--- src/rtl/mm_bst_ram_slave.sv ---
// Burst-capable memory-mapped slave on on-chip RAM: zero-wait write bursts, reads with latency 2.
// Optional busy-stall injection is enabled by defining MM_BST_RAM_SLAVE_STALL_EN.
module mm_bst_ram_slave #(
   parameter int DWIDTH  = 16,
   parameter int AWIDTH  = 8,
   parameter int BWIDTH  = 4,
   parameter     RAMTYPE = "AUTO"
) (
   input  logic              clk,
   input  logic              reset,
   input  logic [AWIDTH-1:0] s_addr,
   input  logic [BWIDTH-1:0] s_bcnt,
   input  logic              s_wreq,
   input  logic [DWIDTH-1:0] s_wdat,
   input  logic              s_rreq,
   output logic [DWIDTH-1:0] s_rdat,
   output logic              s_rval,
   output logic              s_busy,
   output logic [1:0]        dbg_state_o
);

   // Handshake: a request (s_wreq or s_rreq) is consumed on a rising clk edge only when
   // s_busy is 0 in that cycle; s_rdat is meaningful only in cycles where s_rval is 1.
   typedef enum logic [1:0] {IDLE = 2'd0, WRITE = 2'd1, READ = 2'd2} state_t;

   state_t              state_q, state_d;
   logic [AWIDTH-1:0]   ptr_q, ptr_d;
   logic [BWIDTH:0]     rem_q, rem_d;
   logic [BWIDTH:0]     cmd_len;
   logic [BWIDTH:0]     len_one;
   logic [AWIDTH-1:0]   waddr;
   logic                we, re;
   logic                busy;
   logic [DWIDTH-1:0]   rdat_q;
   logic                rval_q;

   (* ram_style = RAMTYPE *) logic [DWIDTH-1:0] mem [0:(1<<AWIDTH)-1];

   // A zero burst count stands for the full 2**BWIDTH words, hence the extra counter bit.
   assign cmd_len = (s_bcnt == '0) ? {1'b1, {BWIDTH{1'b0}}} : {1'b0, s_bcnt};
   assign len_one = {{BWIDTH{1'b0}}, 1'b1};

`ifdef MM_BST_RAM_SLAVE_STALL_EN
   logic [15:0] lfsr_q;

   always_ff @(posedge clk or posedge reset) begin
      if (reset) lfsr_q <= 16'hACE1;
      else       lfsr_q <= {lfsr_q[14:0], lfsr_q[15] ^ lfsr_q[13] ^ lfsr_q[12] ^ lfsr_q[10]};
   end

   assign busy = (state_q == READ) | (lfsr_q[0] & ~reset);
`else
   assign busy = (state_q == READ);
`endif

   always_comb begin
      state_d = state_q;
      ptr_d   = ptr_q;
      rem_d   = rem_q;
      waddr   = ptr_q;
      we      = 1'b0;
      re      = 1'b0;
      case (state_q)
         IDLE: begin
            if (s_wreq && !busy) begin
               we    = 1'b1;
               waddr = s_addr;
               ptr_d = s_addr + 1'b1;
               rem_d = cmd_len - 1'b1;
               if (cmd_len != len_one) state_d = WRITE;
            end else if (s_rreq && !busy) begin
               ptr_d   = s_addr;
               rem_d   = cmd_len;
               state_d = READ;
            end
         end
         WRITE: begin
            if (s_wreq && !busy) begin
               we    = 1'b1;
               ptr_d = ptr_q + 1'b1;
               rem_d = rem_q - 1'b1;
               if (rem_q == len_one) state_d = IDLE;
            end
         end
         READ: begin
            // One extra cycle after the last issue keeps busy high while the last beat is shown.
            if (rem_q != '0) begin
               re    = 1'b1;
               ptr_d = ptr_q + 1'b1;
               rem_d = rem_q - 1'b1;
            end else begin
               state_d = IDLE;
            end
         end
         default: state_d = IDLE;
      endcase
   end

   always_ff @(posedge clk or posedge reset) begin
      if (reset) begin
         state_q <= IDLE;
         ptr_q   <= '0;
         rem_q   <= '0;
         rval_q  <= 1'b0;
         rdat_q  <= '0;
      end else begin
         state_q <= state_d;
         ptr_q   <= ptr_d;
         rem_q   <= rem_d;
         rval_q  <= re;
         if (re) rdat_q <= mem[ptr_q];
      end
   end

   always_ff @(posedge clk) begin
      if (we) mem[waddr] <= s_wdat;
   end

   assign s_rdat      = rdat_q;
   assign s_rval      = rval_q;
   assign s_busy      = busy;
   assign dbg_state_o = state_q;

endmodule
--- config.mk ---
export PLATFORM = asap7
export DESIGN_NAME = mm_bst_ram_slave
export DESIGN_NICKNAME = d
export VERILOG_FILES = /design/src/rtl/mm_bst_ram_slave.sv
export SDC_FILE = /design/constraint.sdc
export NUM_CORES = 2
export LEC_CHECK = 0
export BUFFER_PORTS_ARGS = -buffer_cell BUFx2_ASAP7_75t_R
export CAP_MARGIN = 20
export CORE_MARGIN = 1.2
export CORE_UTILIZATION = 55
export CORNER = BC
export CTS_CLUSTER_DIAMETER = 50
export DETAILED_ROUTE_END_ITERATION = 12
export PLACE_DENSITY = 0.73
export SKIP_CTS_REPAIR_TIMING = 1
export SLEW_MARGIN = 10
export SYNTH_ARGS = -nofsm -noshare
export SYNTH_HDL_FRONTEND = slang
export SYNTH_SLANG_ARGS = --single-unit
--- constraint.sdc ---
# times in ps, capacitances in fF
create_clock -name clk -period 370 [get_ports clk]
set_input_delay 18.5 -clock clk [delete_from_list [all_inputs] [get_ports clk]]
set_output_delay 18.5 -clock clk [all_outputs]
set_load 2 [all_outputs]
# Word level (Yosys, flattened, before mapping)
# Memories as Yosys holds them, arrays and structs flattened. A register that Yosys moved wholly into a read port is not among the register bits.
# Cells that the tools add are included.
# Widths: inputs -> output; s select.
dict set report totals {
  elab_cells 55
  latch_bits 0
  romBits 0
  mem_bits_rw 4096
  ff_bits 16
  memories 1
  in_bits 32
}
dict set report op_classes {
  add_sub_neg 4
  n_div 0
  reduce_logical 10
  n_lt_le_gt_ge 0
  multipliers 0
  n_eq_ne 10
  n_mux 26
  bitwise 0
  n_shift 0
}
# name words width rd rd_ports_with_merged_regs wr line_no
set mem_list {}
lappend mem_list {mem 256 16 1 1 1 37} ;# (* ram_style = RAMTYPE *) logic [DWIDTH-1:0] mem [0:(1<<AWIDTH)-1];
# operator count
set op_table {}
lappend op_table {{$mux 8} 6}
lappend op_table {{$mux 5} 5}
lappend op_table {{$pmux 8 s3} 1}
lappend op_table {{$add 8x1->8 const B} 2}
lappend op_table {{$pmux 5 s3} 1}
lappend op_table {{$mux 2} 6}
lappend op_table {{$sub 5x1->5 const B} 2}
lappend op_table {{$mux 1} 6}
lappend op_table {{$ne 2x2->1 const B} 3}
lappend op_table {{$ne 3x3->1 const B} 2}
lappend op_table {{$pmux 2 s3} 1}
lappend op_table {{$eq 5x1->1 const B} 1}
lappend op_table {{$ne 5x1->1 const B} 1}
lappend op_table {{$reduce_and 5->1} 1}
lappend op_table {{$reduce_bool 5->1} 1}
lappend op_table {{$logic_not 4->1} 1}
lappend op_table {{$reduce_and 4->1} 1}
lappend op_table {{$reduce_bool 3->1} 1}
lappend op_table {{$eq 2x1->1 const B} 1}
lappend op_table {{$eq 2x2->1 const B} 1}
lappend op_table {{$logic_and 1x1->1} 2}
lappend op_table {{$logic_not 2->1} 1}
lappend op_table {{$ne 2x1->1 const B} 1}
lappend op_table {{$reduce_or 2->1} 1}
lappend op_table {{$logic_not 1->1} 1}

# Depth between registers and ports, before layout
dict set report logic_depth {
  depth_word 7
  depth_mapped 13
  mapped_depth_nobuf 9
}

# Worst setup path after synthesis
# No wires, ideal clock.
dict set report synth_timing {
  kind {reg2reg}
  start {reg ptr_q[1]}
  end {reg rdat_q[7], in the netlist s_rdat[7], read port of mem}
  path_slack_ps 75.7
  stages_incl_launch_ff 11
  arrival_ps 288.3
  setup_ps 5.9
  path_cell_list {DFFASRHQNx1 BUFx4f BUFx3 BUFx2 BUFx2 OA211x2 OR3x1 AO33x2 OA211x2 OR4x1 OA211x2}
}
# item line_no
set synth_lines {}
lappend synth_lines {{from (decl)} 27} ;# logic [AWIDTH-1:0] ptr_q, ptr_d;
lappend synth_lines {{from (signal assigned)} 108} ;# ptr_q <= ptr_d;
lappend synth_lines {{to (decl)} 34} ;# logic [DWIDTH-1:0] rdat_q;

==> impl_summary.log <==
INFO  metric tightestPinTransition = 269.1 ps
INFO  metric dr_wl_m4 = 10770 µm
INFO  metric violations_in_the_final_reports = negative setup slack
INFO  metric critPathTopFamily = buffers and inverters
INFO  metric drt-initial-drc-count = 5429
INFO  metric grt_use_total = 15.11%
INFO  metric multi_input_comb_area = 1308 µm²
INFO  metric cp_class = reg2reg
INFO  metric layout.filler_cells = 24.77k
INFO  metric clkLatencyLatePin = 113 ps
INFO  metric post-place-cells = 22.42k
INFO  metric grt_pass1_vias = 162.9k
INFO  metric critPathArrivalTime = 494 ps
INFO  metric final_min_period_over_clock_period = 109.5%
INFO  metric crit_required = 459 ps
INFO  metric globalRoutem3Util = 30.96%
INFO  metric nets = 22.14k
INFO  metric cts_tree = built
INFO  metric gpl.final_weighted_congestion = 0.6145
INFO  metric fp.dieArea = 5365 µm²
INFO  metric dominantRegCellSynth = DFFHQNx1_ASAP7_75t_R
INFO  metric swShare = 33.06%
INFO  metric max_clock_freq = 2468 MHz
INFO  metric detail_route.vias_per_cell = 8.519
INFO  metric chipHeight = 73.25 µm
INFO  metric leakagePower = 1972 nW
INFO  metric synth_largest_type_area_fraction = 43.27%
INFO  metric cp_slowest_stage_delay = 50 ps
INFO  metric tritoncts.num_buffers = 204
INFO  metric synth_area_leader_cell = DFFHQNx1_ASAP7_75t_R
INFO  metric wl_m2 = 24790 µm
INFO  metric power.combinational.fraction = 41.8%
INFO  metric rows = 261
INFO  metric start_util = 55.34%
INFO  metric worst_slack = -35.16 ps
INFO  metric status = finished, violations left
INFO  metric core_region_area = 4989 µm²
INFO  metric synth_cell_type_count = 42
INFO  metric area_contributors_post_synth = DFFHQNx1_ASAP7_75t_R (43%), AO21x1_ASAP7_75t_R (13%), NOR2x1_ASAP7_75t_R (12%), OA211x2_ASAP7_75t_R (8.7%), NAND2x1_ASAP7_75t_R (6.7%)
INFO  metric number_of_vias_in_the_routed_layout = 196.4k
INFO  metric hold_path.class = in2reg
INFO  metric most_common_cell_in_the_netlist = AO21x1_ASAP7_75t_R
INFO  metric wire_length_of_the_first_global_routing_pass = 100700 µm
INFO  metric m4_usage = 3.651%
INFO  metric syn-instance-count = 22.30k
INFO  metric worst_slew_margin_rel = 15.92%
INFO  metric m3_wirelength = 34540 µm
INFO  metric count_of_non_filler_cells_in_the_finished_layout = 23.06k
INFO  metric layout_min_cycle_time = 405.2 ps
INFO  metric power.net_switching = 0.02683 W
INFO  metric drv.max_cap_violation_count = 0
INFO  metric ir_drop = 11.70 mV
INFO  metric design_area = 2936 µm²
INFO  metric postRouteAntennaNets = 0
INFO  metric syn-mean-instance-area = 0.1238 µm²
INFO  metric power_frac_seq = 39.3%
INFO  metric power_report.internal_total = 0.05431 W
INFO  metric finalHoldWorstSlack = 6.869 ps
INFO  metric insertedDiodeCount = 0
INFO  metric grt.busiest_layer = M2
INFO  metric clockRootBuffer = BUFx16f_ASAP7_75t_R
INFO  metric grt_overflow_total = 0
INFO  metric drive_gt1_share = 21.06%
INFO  metric power_density = 27630 nW/µm²
INFO  metric synth_commonest_cells = AO21x1_ASAP7_75t_R (4259), DFFHQNx1_ASAP7_75t_R (4096), NOR2x1_ASAP7_75t_R (3816)
INFO  metric clkPwrFrac = 18.9%
INFO  metric ys_seq_elements = 4128
INFO  metric drt_first_pass_iters = 6
INFO  metric numPortBuffers = 51
INFO  metric crit_path_launch_type = register
INFO  metric crit_path_end_kind = register
INFO  metric hpwl = 47780 µm
INFO  metric worst-path-buf-inv = 6
INFO  metric die_w = 73.25 µm
INFO  metric cts_htree_levels = 4
INFO  metric crit_path_frequent_cell = BUFx6f_ASAP7_75t_R
INFO  metric timing.clock.skew = 15.26 ps
INFO  metric area_growth_syn_to_layout = 6.370%
INFO  metric synth_area = 2761 µm²
INFO  metric path_max_fanout = 30
INFO  metric seq_area = 1207 µm²
INFO  metric i_o_pin_count = 52
INFO  metric finalSetupViolCount = 16
INFO  metric final-hold-violation-count = 0
INFO  metric placedInstanceArea = 2787 µm²
INFO  metric cts.clk_slew.worst_paths = 17 ps
INFO  metric avgRoutedWirePerCell = 3.128 µm
INFO  metric maximum_number_of_pins_on_one_net_before_global_route_repair = 67
INFO  metric ys_seq_area_share = 43.71%
INFO  metric wirelength = 72130 µm
INFO  metric globalRoutem2Util = 36.52%
INFO  metric synth_warnings = 1
INFO  metric detailed_route_drc_error_count = 0
INFO  metric total_power = 0.08115 W
INFO  metric grt_setup_unrepaired = true
INFO  metric cts_max_path_buffers = 4
INFO  metric slew_violations = 0
INFO  metric worst_path_max_delay_cell = DFFASRHQNx1_ASAP7_75t_R
INFO  metric finalSetupTns = -379.8 ps
INFO  metric sequence_of_cells_on_the_critical_path = BUFx6f, BUFx12f, BUFx3, BUFx6f, BUFx6f, BUFx12f, NAND2x1, OA211x2, OR3x1, AO21x1, AND3x2, OA22x2, AO221x1, OA211x2
INFO  metric clock_sinks = 4128
INFO  metric synth-async-reset-ratio = 0.7752%
registers in the layout (all words and copies together) (netlist names):
| register | cells |
|---|---|
| dbg_state_o | 2 |
| mem | 4096 |
| ptr_q | 8 |
| rem_q | 5 |
| s_rdat | 16 |
| s_rval | 1 |
area by class of cell:
cell class	count	area share [%]
clock buffer	334	3.889
timing repair buffer	1677	6.423
multi-input combinational	14010	44.55
sequential	4128	41.09
inverter	2051	3.065
tap	785	0.7795
clock inverter	40	0.1619
tie	32	0.04767
cells in the final DEF (no fill, tap or decap), types with 23 or more instances in the layout:
master / Yosys / routed
OR2x2_ASAP7_75t_R: 23 / 23
BUFx12_ASAP7_75t_R: 0 / 34
OR4x1_ASAP7_75t_R: 202 / 202
BUFx24_ASAP7_75t_R: 0 / 214
OR3x1_ASAP7_75t_R: 411 / 408
NOR2x1_ASAP7_75t_R: 3816 / 3810
INVx1_ASAP7_75t_R: 2049 / 2046
OA21x2_ASAP7_75t_R: 139 / 139
DFFHQNx1_ASAP7_75t_R: 4096 / 4096
INVx3_ASAP7_75t_R: 1 / 24
AO221x1_ASAP7_75t_R: 59 / 53
OR5x1_ASAP7_75t_R: 106 / 106
AO21x1_ASAP7_75t_R: 4259 / 4255
BUFx2_ASAP7_75t_R: 1956 / 223
AND3x1_ASAP7_75t_R: 358 / 356
BUFx4f_ASAP7_75t_R: 6 / 64
AO33x2_ASAP7_75t_R: 29 / 29
TIEHIx1_ASAP7_75t_R: 1 / 32
NAND2x1_ASAP7_75t_R: 2117 / 2110
OA33x2_ASAP7_75t_R: 39 / 39
DFFASRHQNx1_ASAP7_75t_R: 32 / 32
OA211x2_ASAP7_75t_R: 2062 / 2062
BUFx6f_ASAP7_75t_R: 16 / 593
BUFx3_ASAP7_75t_R: 127 / 787
AND2x2_ASAP7_75t_R: 273 / 271
BUFx12f_ASAP7_75t_R: 4 / 46
metrics by stage:
step                      utilization, %  worst slack, ps
after floorplan                        -            75.73
after CTS                          58.25           -31.17
after global routing               58.86           -25.86
after detailed placement           55.87           -16.83
after global placement             55.87           -16.81
final                              58.86           -35.16
logic make-up after synthesis:
| kind of cell | count (synthesis) | share of synthesized area, % |
|---|---|---|
| and+or+nand+nor | 7328 | 23.46 |
| AOI/OAI and AO/OA | 6669 | 23.79 |
| buffers and inverters | 4160 | 8.967 |
| DFF | 4128 | 43.71 |
| xor gates and xnor gates | 13 | 0.07553 |
| other | 1 | 0.001584 |
final timing paths:
kind | startpoint | to | slack (ps) | cells after the start
min in group asynchronous | reset | ptr_q[1] | 15 | 9
worst max register to register | ptr_q[0] | s_rdat[4] | -35 | 14
worst min-delay path | s_wdat[11] | mem[241][11] | 7 | 6
max in group asynchronous | reset | s_rdat[8] | 304 | 9
worst max-delay path | ptr_q[0] | s_rdat[4] | -35 | 14
worst min register to register | mem[188][11] | mem[188][11] | 45 | 2
power by group through the flow:
stage	clock (W)	sequential, W	combinational [W]
after global placement	0	0.0325	0.0323
after CTS	0.0153	0.0319	0.0326
final	0.0154	0.0319	0.0339
after global routing	0.0158	0.0321	0.0349
after floorplan	0	0.0322	0.0270
after detailed placement	0	0.0325	0.0324
metal layers:
metal	part of all wire, %	vias to the layer above
M7	0.015	-
M6	0.046	4
M5	2.8	14
M4	15	917
M3	48	14150
M2	34	108200
M1	-	73140
worst register-to-register path: stages, from the launching register on:
cell	delay [ps]
DFFASRHQNx1_ASAP7_75t_R	50
BUFx6f_ASAP7_75t_R	22
BUFx12f_ASAP7_75t_R	16
BUFx3_ASAP7_75t_R	44
BUFx6f_ASAP7_75t_R	14
BUFx6f_ASAP7_75t_R	16
BUFx12f_ASAP7_75t_R	51
NAND2x1_ASAP7_75t_R	15
OA211x2_ASAP7_75t_R	20
OR3x1_ASAP7_75t_R	13
AO21x1_ASAP7_75t_R	18
AND3x2_ASAP7_75t_R	30
OA22x2_ASAP7_75t_R	28
AO221x1_ASAP7_75t_R	28
OA211x2_ASAP7_75t_R	23
Power figures use the tool's default switching activity.
